## src/rtl/lif_neuron.sv

```systemverilog
// Leaky integrate-and-fire neuron stage.
// Each enabled step integrates an 8-bit current, applies a shift leak and fires a one-cycle spike
// when the potential reaches the threshold, followed by a fixed refractory period.
// Optional feature: define LIF_SPIKE_COUNTER_EN to build the 8-bit wrapping spike counter;
// otherwise spike_cnt is tied to zero.

module lif_neuron #(
    parameter int unsigned THRESH_DEFAULT = 200,
    parameter int unsigned LEAK_SHIFT     = 3,   // 1..7
    parameter int unsigned REFRACT        = 4    // 1..15
) (
    input  logic       clk,
    input  logic       rst_n,
    input  logic       ena,
    input  logic       in_valid,
    input  logic [7:0] in_current,
    input  logic       thr_we,
    input  logic [7:0] thr_in,
    output logic [7:0] membrane,
    output logic       spike,
    output logic       refractory,
    output logic [7:0] spike_cnt
);

    typedef enum logic [0:0] {StInteg, StRefract} state_e;

    state_e     state_q, state_d;
    logic [7:0] v_q, v_d;
    logic [7:0] thr_q, thr_d;
    logic [3:0] cnt_q, cnt_d;
    logic       spike_q, spike_d;

    logic [7:0] cur;
    logic [7:0] leak;
    logic [8:0] sum9;
    logic [7:0] sum_sat;

    // Integration datapath: V - (V >> LEAK_SHIFT) + I at 9 bits, saturated to 255.
    always_comb begin
        cur     = in_valid ? in_current : 8'd0;
        leak    = v_q >> LEAK_SHIFT;
        sum9    = {1'b0, v_q} - {1'b0, leak} + {1'b0, cur};
        sum_sat = sum9[8] ? 8'hFF : sum9[7:0];
    end

    // State register: FSM state, membrane, threshold, refractory counter and spike pulse.
    always_ff @(posedge clk) begin
        if (!rst_n) begin
            state_q <= StInteg;
            v_q     <= 8'd0;
            thr_q   <= 8'(THRESH_DEFAULT);
            cnt_q   <= 4'd0;
            spike_q <= 1'b0;
        end else begin
            state_q <= state_d;
            v_q     <= v_d;
            thr_q   <= thr_d;
            cnt_q   <= cnt_d;
            spike_q <= spike_d;
        end
    end

    // Next-state logic; everything except the threshold holds while ena is low.
    always_comb begin
        state_d = state_q;
        v_d     = v_q;
        cnt_d   = cnt_q;
        spike_d = 1'b0;
        // Compare below uses thr_q, so a write in the same cycle only affects later steps.
        thr_d   = thr_we ? thr_in : thr_q;
        if (ena) begin
            unique case (state_q)
                StInteg: begin
                    if (sum_sat >= thr_q) begin
                        spike_d = 1'b1;
                        v_d     = 8'd0;
                        state_d = StRefract;
                        cnt_d   = 4'(REFRACT);
                    end else begin
                        v_d = sum_sat;
                    end
                end
                StRefract: begin
                    v_d   = 8'd0;
                    cnt_d = cnt_q - 4'd1;
                    // Leaving on count 1 yields exactly REFRACT ignored steps.
                    if (cnt_q == 4'd1) begin
                        state_d = StInteg;
                    end
                end
                default: begin
                    state_d = StInteg;
                end
            endcase
        end
    end

    // Outputs come straight from flops; no combinational input-to-output path.
    always_comb begin
        membrane   = v_q;
        spike      = spike_q;
        refractory = (state_q == StRefract);
    end

`ifdef LIF_SPIKE_COUNTER_EN
    logic [7:0] spike_cnt_q, spike_cnt_d;

    // Spike counter increments on each firing and wraps modulo 256.
    always_comb begin
        spike_cnt_d = spike_d ? spike_cnt_q + 8'd1 : spike_cnt_q;
    end

    // Spike counter register.
    always_ff @(posedge clk) begin
        if (!rst_n) begin
            spike_cnt_q <= 8'd0;
        end else begin
            spike_cnt_q <= spike_cnt_d;
        end
    end

    assign spike_cnt = spike_cnt_q;
`else
    assign spike_cnt = 8'd0;
`endif

endmodule

```

## config.mk

```make
export PLATFORM = asap7
export DESIGN_NAME = lif_neuron
export DESIGN_NICKNAME = d
export VERILOG_FILES = /design/src/rtl/lif_neuron.sv
export SDC_FILE = /design/constraint.sdc
export NUM_CORES = 1
export LEC_CHECK = 0
export BUFFER_PORTS_ARGS = -buffer_cell BUFx2_ASAP7_75t_R
export CORE_UTILIZATION = 38
export CORNER = TC
export CTS_CLUSTER_DIAMETER = 5
export DETAILED_ROUTE_END_ITERATION = 10
export PLACE_DENSITY = 0.6
export SLEW_MARGIN = 10
export SYNTH_ARGS = -nofsm -noshare
export SYNTH_HDL_FRONTEND = slang
export SYNTH_SLANG_ARGS = --single-unit
```

## constraint.sdc

```tcl
# times in ps, capacitances in fF
create_clock -name clk -period 1400 [get_ports clk]
set_input_delay 280 -clock clk [delete_from_list [all_inputs] [get_ports clk]]
set_output_delay 280 -clock clk [all_outputs]
set_load 0.5 [all_outputs]
```

==> results of run 1 <==
-- area by class of cell --
class                   instances  area [µm²]
multi-input cells             159        17.9
fillers                       394        40.3
flip-flops and latches         22        6.42
well taps                      62        1.81
repair buffers                 30        2.19
clock buffers                   3       0.219
tie cells                       8       0.350
inverters                      28        1.28
-- state kept, by name (all words and copies together) (netlist names) --
name and flops:
membrane 8, refractory 1, cnt_q 4, spike 1, thr_q 8
-- power breakdown --
group / switching (mW) / internal (mW) / total, mW
Combinational: 0.0431 / 0.0429 / 0.0860
Sequential: 0.00417 / 0.0240 / 0.0282
Clock: 0.00525 / 0.00225 / 0.00750
Total: 0.0525 / 0.0691 / 0.122
-- layer usage --
metal  track usage  share of wire  vias up
M7               0              0        -
M6               0              0        0
M5          0.0141          0.042        0
M4          0.0173          0.054       24
M3           0.110           0.49       74
M2           0.120           0.41     1058
M1               -              -      798
-- cells by family after synthesis --
family          share of synthesized area
other cells                       0.00161
fa+ha+maj                          0.0643
compound gates                      0.244
buf+inv                             0.103
flops                               0.236
xor+xnor                           0.0777
simple gates                        0.273
-- how the worst min path moves through the flow --
stage,start,to,slack (ps),cells after the start
CTS,membrane[0],membrane[0],59,1
floorplan,membrane[0],membrane[0],57,1
finish,membrane[0],membrane[0],59,1
global placement,membrane[0],membrane[0],59,1
detailed placement,membrane[0],membrane[0],60,1
global route,membrane[0],membrane[0],60,1
-- metrics by stage --
| step | setup WS, ps | hold slack (ps) | area (µm²) | total power [mW] | utilization |
|---|---|---|---|---|---|
| 3_5_place_dp | 564 | 59.5 | 30.0 | 0.115 | 0.425 |
| 2_1_floorplan | 616 | 56.9 | 27.5 | 0.109 | - |
| 3_3_place_gp | 571 | 58.9 | 30.0 | 0.115 | 0.425 |
| 5_1_grt | 599 | 59.6 | 30.2 | 0.126 | 0.428 |
| 4_1_cts | 615 | 58.7 | 30.2 | 0.122 | 0.428 |
| 6_report | 613 | 58.8 | 30.2 | 0.122 | 0.428 |
-- cells in the final DEF, fill, tap and decap left out, types with 5 or more instances in the layout --
master,n
OR3x1,6
INVx1,25
AO21x1,12
OA21x2,10
OR2x2,12
BUFx2,33
AND4x1,5
AND3x1,7
FAx1,6
NOR2x1,9
AND2x2,14
OA211x2,6
OAI22x1,9
NAND2x1,19
TIELOx1,8
XNOR2x2,8
DFFHQNx1,22
==> qor.txt, run 1 <==
Yosys cell types: 37
Final Instance Count excl. Fillers: 312
Post-Route WL: 480 µm
Largest net degree at the start of global routing: 17
Unrepaired setup endpoints after global routing: false
Fmax achieved: 1270 MHz
Clk_skew: 3.93 ps
Clk Latency, worst-skew pair: 46 ps
CTS tree: built
Crit path max-delay family: adder cells
Slowest CP cell: OR2x2
Vias in the first global route: 1,882
Crit. End Element: flop
Crit path from: in_valid
CTS max path bufs: 2
Leak: 23.0 nW
Wire per inst: 1.54 µm
Leading area contributor after synthesis: DFFHQNx1
Starting Density: 0.386
Ys async rst share: 0
Stages on the worst setup path: 16
CP cell instances: BUFx2 -> NAND2x1 -> FAx1 -> INVx1 -> FAx1 -> INVx1 -> FAx1 -> MAJx2 -> MAJx2 -> XNOR2x2 -> AO221x1 -> AO21x1 -> AO222x2 -> AO32x1 -> OR2x2 -> OAI22x1
# setup viols final: 0
Worst Hold Class: reg2reg
Antenna viol nets, final: 0
Cell Area, Synth: 27.2 µm²
WL M3: 236 µm
Cts bufs inserted: 3
Top cell type's share of synthesized area: 0.236
Via Count: 1,954
RePlAce Congestion: 0.530
WL M4: 26 µm
Synth-to-Final Area Change: 11.0%
Pwr/cell area: 4030 nW/µm²
Synth Instances: 226
Startpoint types: input pin
Max incr delay on CP: 45 ps
Post-CTS sizing: 0
Inserted Diodes: 0
GRT overflow: 0
WP data required: 1431 ps
Max Slew Vio Count: 0
DRT Pass-1 Iters: 3
Crit-path most repeated cell: FAx1
DP HPWL: 394 µm
Main synth FF type: DFFHQNx1
Peak supply drop: 0.000815 V
Worst Path Arrival: 818 ps
CP Max Fanout: 16
Initial DRC count: 66
Run status: finished clean
CTS root buf: BUFx2
Reg-to-reg startpoint: membrane[4]
#FFs+latches synth: 22
Fin. Hold Viols: 0
Core ar.: 70.5 µm²
H-tree depth: 1
WS Path Type: in2reg
Routed length on M2: 196 µm
Post-route minimum period: 787 ps
Horiz. Die Dim: 10.5 µm
Most common cell in the netlist: INVx1
Nets: 279
Critical path endpoint: membrane[5]
All-Layer GR Usage: 0.0541
Crit path buffers/inverters: 3
Die height: 10.5 µm
Reg-to-Reg End: membrane[5]
Yosys warnings: 1
Final TNS setup: 0 ps
MaxCap Viol Count: 0
Total die area: 109 µm²
Synth area leaders: DFFHQNx1, NAND2x1, OAI22x1
Fin crit share: 0.562
Worst Tran Pin Value: 128 ps
Headroom to the max-slew limit: 0.599
TritonCTS Sinks: 22
R2R Setup Slk: 813 ps
DRC Markers: 0
IO Port Bufs: 30
First-pass GRT wire length: 803 µm
Hold buffer count at CTS: 0
Vias per Instance: 6.26
Layout cell share with drive strength beyond 1: 0.392
Placed cells: 309
Top-Level Pins: 39
Setup bufs post-CTS: 0
Synth cell count leaders: INVx1, DFFHQNx1, NAND2x1
Clock slew at reported path FFs: 35 ps
Std cell rows: 31
Mean post-synth cell area: 0.120 µm²
Reg2Reg Depth: 15
Register area share after synthesis: 0.236
(Power assumes the default switching activity.)
==> run 2, diff against run 1 <==
--- a/config.mk
+++ b/config.mk
@@ -5,12 +5,13 @@
 export SDC_FILE = /design/constraint.sdc
 export NUM_CORES = 1
 export LEC_CHECK = 0
+export ABC_AREA = 1
 export BUFFER_PORTS_ARGS = -buffer_cell BUFx2_ASAP7_75t_R
 export CORE_UTILIZATION = 38
 export CORNER = TC
 export CTS_CLUSTER_DIAMETER = 5
 export DETAILED_ROUTE_END_ITERATION = 10
-export PLACE_DENSITY = 0.6
+export PLACE_DENSITY = 0.61
 export SLEW_MARGIN = 10
 export SYNTH_ARGS = -nofsm -noshare
 export SYNTH_HDL_FRONTEND = slang
==> constraint.sdc (replaced) <==
# times in ps, capacitances in fF
create_clock -name clk -period 660 [get_ports clk]
set_input_delay 132 -clock clk [delete_from_list [all_inputs] [get_ports clk]]
set_output_delay 132 -clock clk [all_outputs]
set_load 0.5 [all_outputs]
==> run 2 against run 1 <==
Net effect: critical path depth rose by 1; final cell count increased by 11%; register-to-register slack lost 740 ps; die area rose by 5.3%; flip-flop and latch count did not move; count of clock-buffer cells in the layout rose by 1; global-route usage is 0.18 points higher; sequential share of layout area fell by 1.8 points; critical path type unchanged; cell area grew 9.3%.
==> qor.txt, run 2 <==
Core ar.: 75.1 µm²
RePlAce Congestion: 0.547
Clock slew at reported path FFs: 40 ps
Max incr delay on CP: 106 ps
Startpoint types: input pin
Max Slew Vio Count: 0
Crit. End Element: flop
Pre-CTS worst setup slack: 10.3 ps
Clk_skew: 4.33 ps
H-tree depth: 1
Crit path buffers/inverters: 2
Reg-to-Reg End: cnt_q[3]
DRT Pass-1 Iters: 2
Unrepaired setup endpoints after global routing: false
DRC Markers: 0
Crit-path most repeated cell: AOI21x1
Die height: 10.7 µm
Run status: finished clean
Vias per Instance: 5.61
IO Port Bufs: 30
Fillers: 428
Yosys cell types: 29
Synth cell count leaders: NAND2x1, INVx1, AOI21x1
First-pass GRT wire length: 833 µm
Post-route minimum period: 592 ps
Fmax achieved: 1690 MHz
Starting Density: 0.386
All-Layer GR Usage: 0.0559
Horiz. Die Dim: 10.7 µm
GRT overflow: 0
Synth Instances: 251
CP cell instances: BUFx2 -> NAND2x1 -> FAx1 -> INVx1 -> FAx1 -> MAJx2 -> AOI21x1 -> XOR2x2 -> AOI21x1 -> NOR2x1 -> NOR2x1 -> NOR2x1 -> OAI21x1 -> OAI21x1 -> AOI21x1 -> NAND2x1 -> AOI21x1
Worst Hold Class: reg2reg
Headroom to the max-slew limit: 0.530
#FFs+latches synth: 22
Cts bufs inserted: 3
Post-Route WL: 495 µm
Final TNS setup: 0 ps
CTS root buf: BUFx2
Most frequent cells in the layout: NAND2x1, INVx1, BUFx2, AOI21x1, DFFHQNx1
Crit path from: in_valid
Nets: 311
Antenna viol nets, final: 0
Fin. Hold Viols: 0
WP data required: 694 ps
Final Core Density: 0.439
Total die area: 115 µm²
TritonCTS Sinks: 22
Mean post-synth cell area: 0.116 µm²
R2R Setup Slk: 77 ps
Slowest CP cell: FAx1
Inserted Diodes: 0
Largest net degree at the start of global routing: 14
CP Max Fanout: 8
Reg2Reg Depth: 16
Reg-to-reg startpoint: membrane[5]
Worst Tran Pin Value: 151 ps
Wire per inst: 1.43 µm
Fin crit share: 0.897
Synth-to-Final Area Change: 13.8%
Layout cell share with drive strength beyond 1: 0.290
Synth area leaders: DFFHQNx1, NAND2x1, AOI21x1
Crit path max-delay family: adder cells
Main synth FF type: DFFHQNx1
CTS max path bufs: 2
CTS tree: built
Most common cell after layout, fill and taps aside: NAND2x1
Cell Area, Synth: 29.0 µm²
Register area share after synthesis: 0.221
Most common cell in the netlist: NAND2x1
Initial DRC count: 35
Post-CTS sizing: 0
Hold buffer count at CTS: 0
Clk Latency, worst-skew pair: 49 ps
Setup ws final: 67.7 ps
Setup bufs post-CTS: 0
Std cell rows: 32
Stages on the worst setup path: 17
Top-Level Pins: 39
Worst Path Arrival: 626 ps
MaxCap Viol Count: 0
# setup viols final: 0
Vias in the first global route: 1,896
Yosys warnings: 1
Via Count: 1,948
Critical path endpoint: cnt_q[3]
Ys async rst share: 0
WS Path Type: in2reg
DP HPWL: 431 µm
Leading area contributor after synthesis: DFFHQNx1
Top cell type's share of synthesized area: 0.221
[run 2: cell types whose count changed after synthesis, moves of 6 or more]
| cell | before | now |
|---|---|---|
| AOI21x1 | 2 | 26 |
| NOR2x1 | 9 | 19 |
| AND2x2 | 14 | 6 |
| OAI22x1 | 9 | 1 |
| NAND2x1 | 19 | 40 |
| XOR2x2 | 3 | 11 |
| OR2x2 | 12 | 3 |
| NAND2x2 | 0 | 6 |
| INVx1 | 25 | 38 |
| XNOR2x2 | 8 | 2 |
| OAI21x1 | 3 | 15 |
[run 2: worst min-delay path by stage]
stage / startpoint / cells after the start / to / slack (ps)
after floorplan: cnt_q[2] / 1 / cnt_q[2] / 55
after global placement: cnt_q[2] / 1 / cnt_q[2] / 59
after detailed placement: cnt_q[2] / 1 / cnt_q[2] / 57
after CTS: cnt_q[2] / 1 / cnt_q[2] / 56
after global routing: cnt_q[2] / 1 / cnt_q[2] / 61
final: cnt_q[2] / 1 / cnt_q[2] / 57
[run 2: through the flow]
stage | cells | hold slack [ps] | area (µm²)
final | 347 | 56.7 | 33.0
after global routing | 347 | 60.6 | 33.0
after CTS | 347 | 56.1 | 33.0
after detailed placement | 343 | 57.4 | 32.7
after global placement | 343 | 58.9 | 32.7
after floorplan | 258 | 54.6 | 29.3
[run 2: metal layers]
metal,share of wire,up-vias,track usage,routed length [µm]
M7,0,-,0,0
M6,0,0,0,0
M5,0.032,0,0.0171,16
M4,0.079,18,0.0176,39
M3,0.44,73,0.105,219
M2,0.44,1040,0.134,220
M1,-,817,-,-
[run 2: final cells by class]
class	count	area, µm²	share of cell area
inverter	41	1.85	0.0561
clock buffer	4	0.335	0.0102
tap	64	1.87	0.0565
sequential	22	6.42	0.194
timing repair buffer	33	2.45	0.0742
multi-input combinational	175	19.7	0.598
tie	8	0.350	0.0106
[run 2: kinds of logic (layout without fill, tap and decap cells)]
logic type               after synthesis  in the layout  share of synthesized area
adder cells (fa/ha/maj)                7              7                     0.0468
AO/OA/AOI/OAI                         62             62                      0.240
flip-flops                            22             22                      0.221
buffers and inverters                 53             78                     0.0965
other                                  1              8                    0.00151
XOR/XNOR                              17             17                     0.0960
AND/OR/NAND/NOR                       89             89                      0.298
[run 2: worst register-to-register path: cells and delay by family, from the launching register on]
kind	cells	stage delay, ps
buffers and inverters	2	76
and+or+nand+nor	4	63
AOI/OAI and AO/OA	6	138
adders and majority gates	3	191
xor gates and xnor gates	1	33
DFF	1	68
Power of run 2 is left out: the tool's default activity adds up to more than one toggle a clock period on the data nets, which glitch-free logic cannot reach.
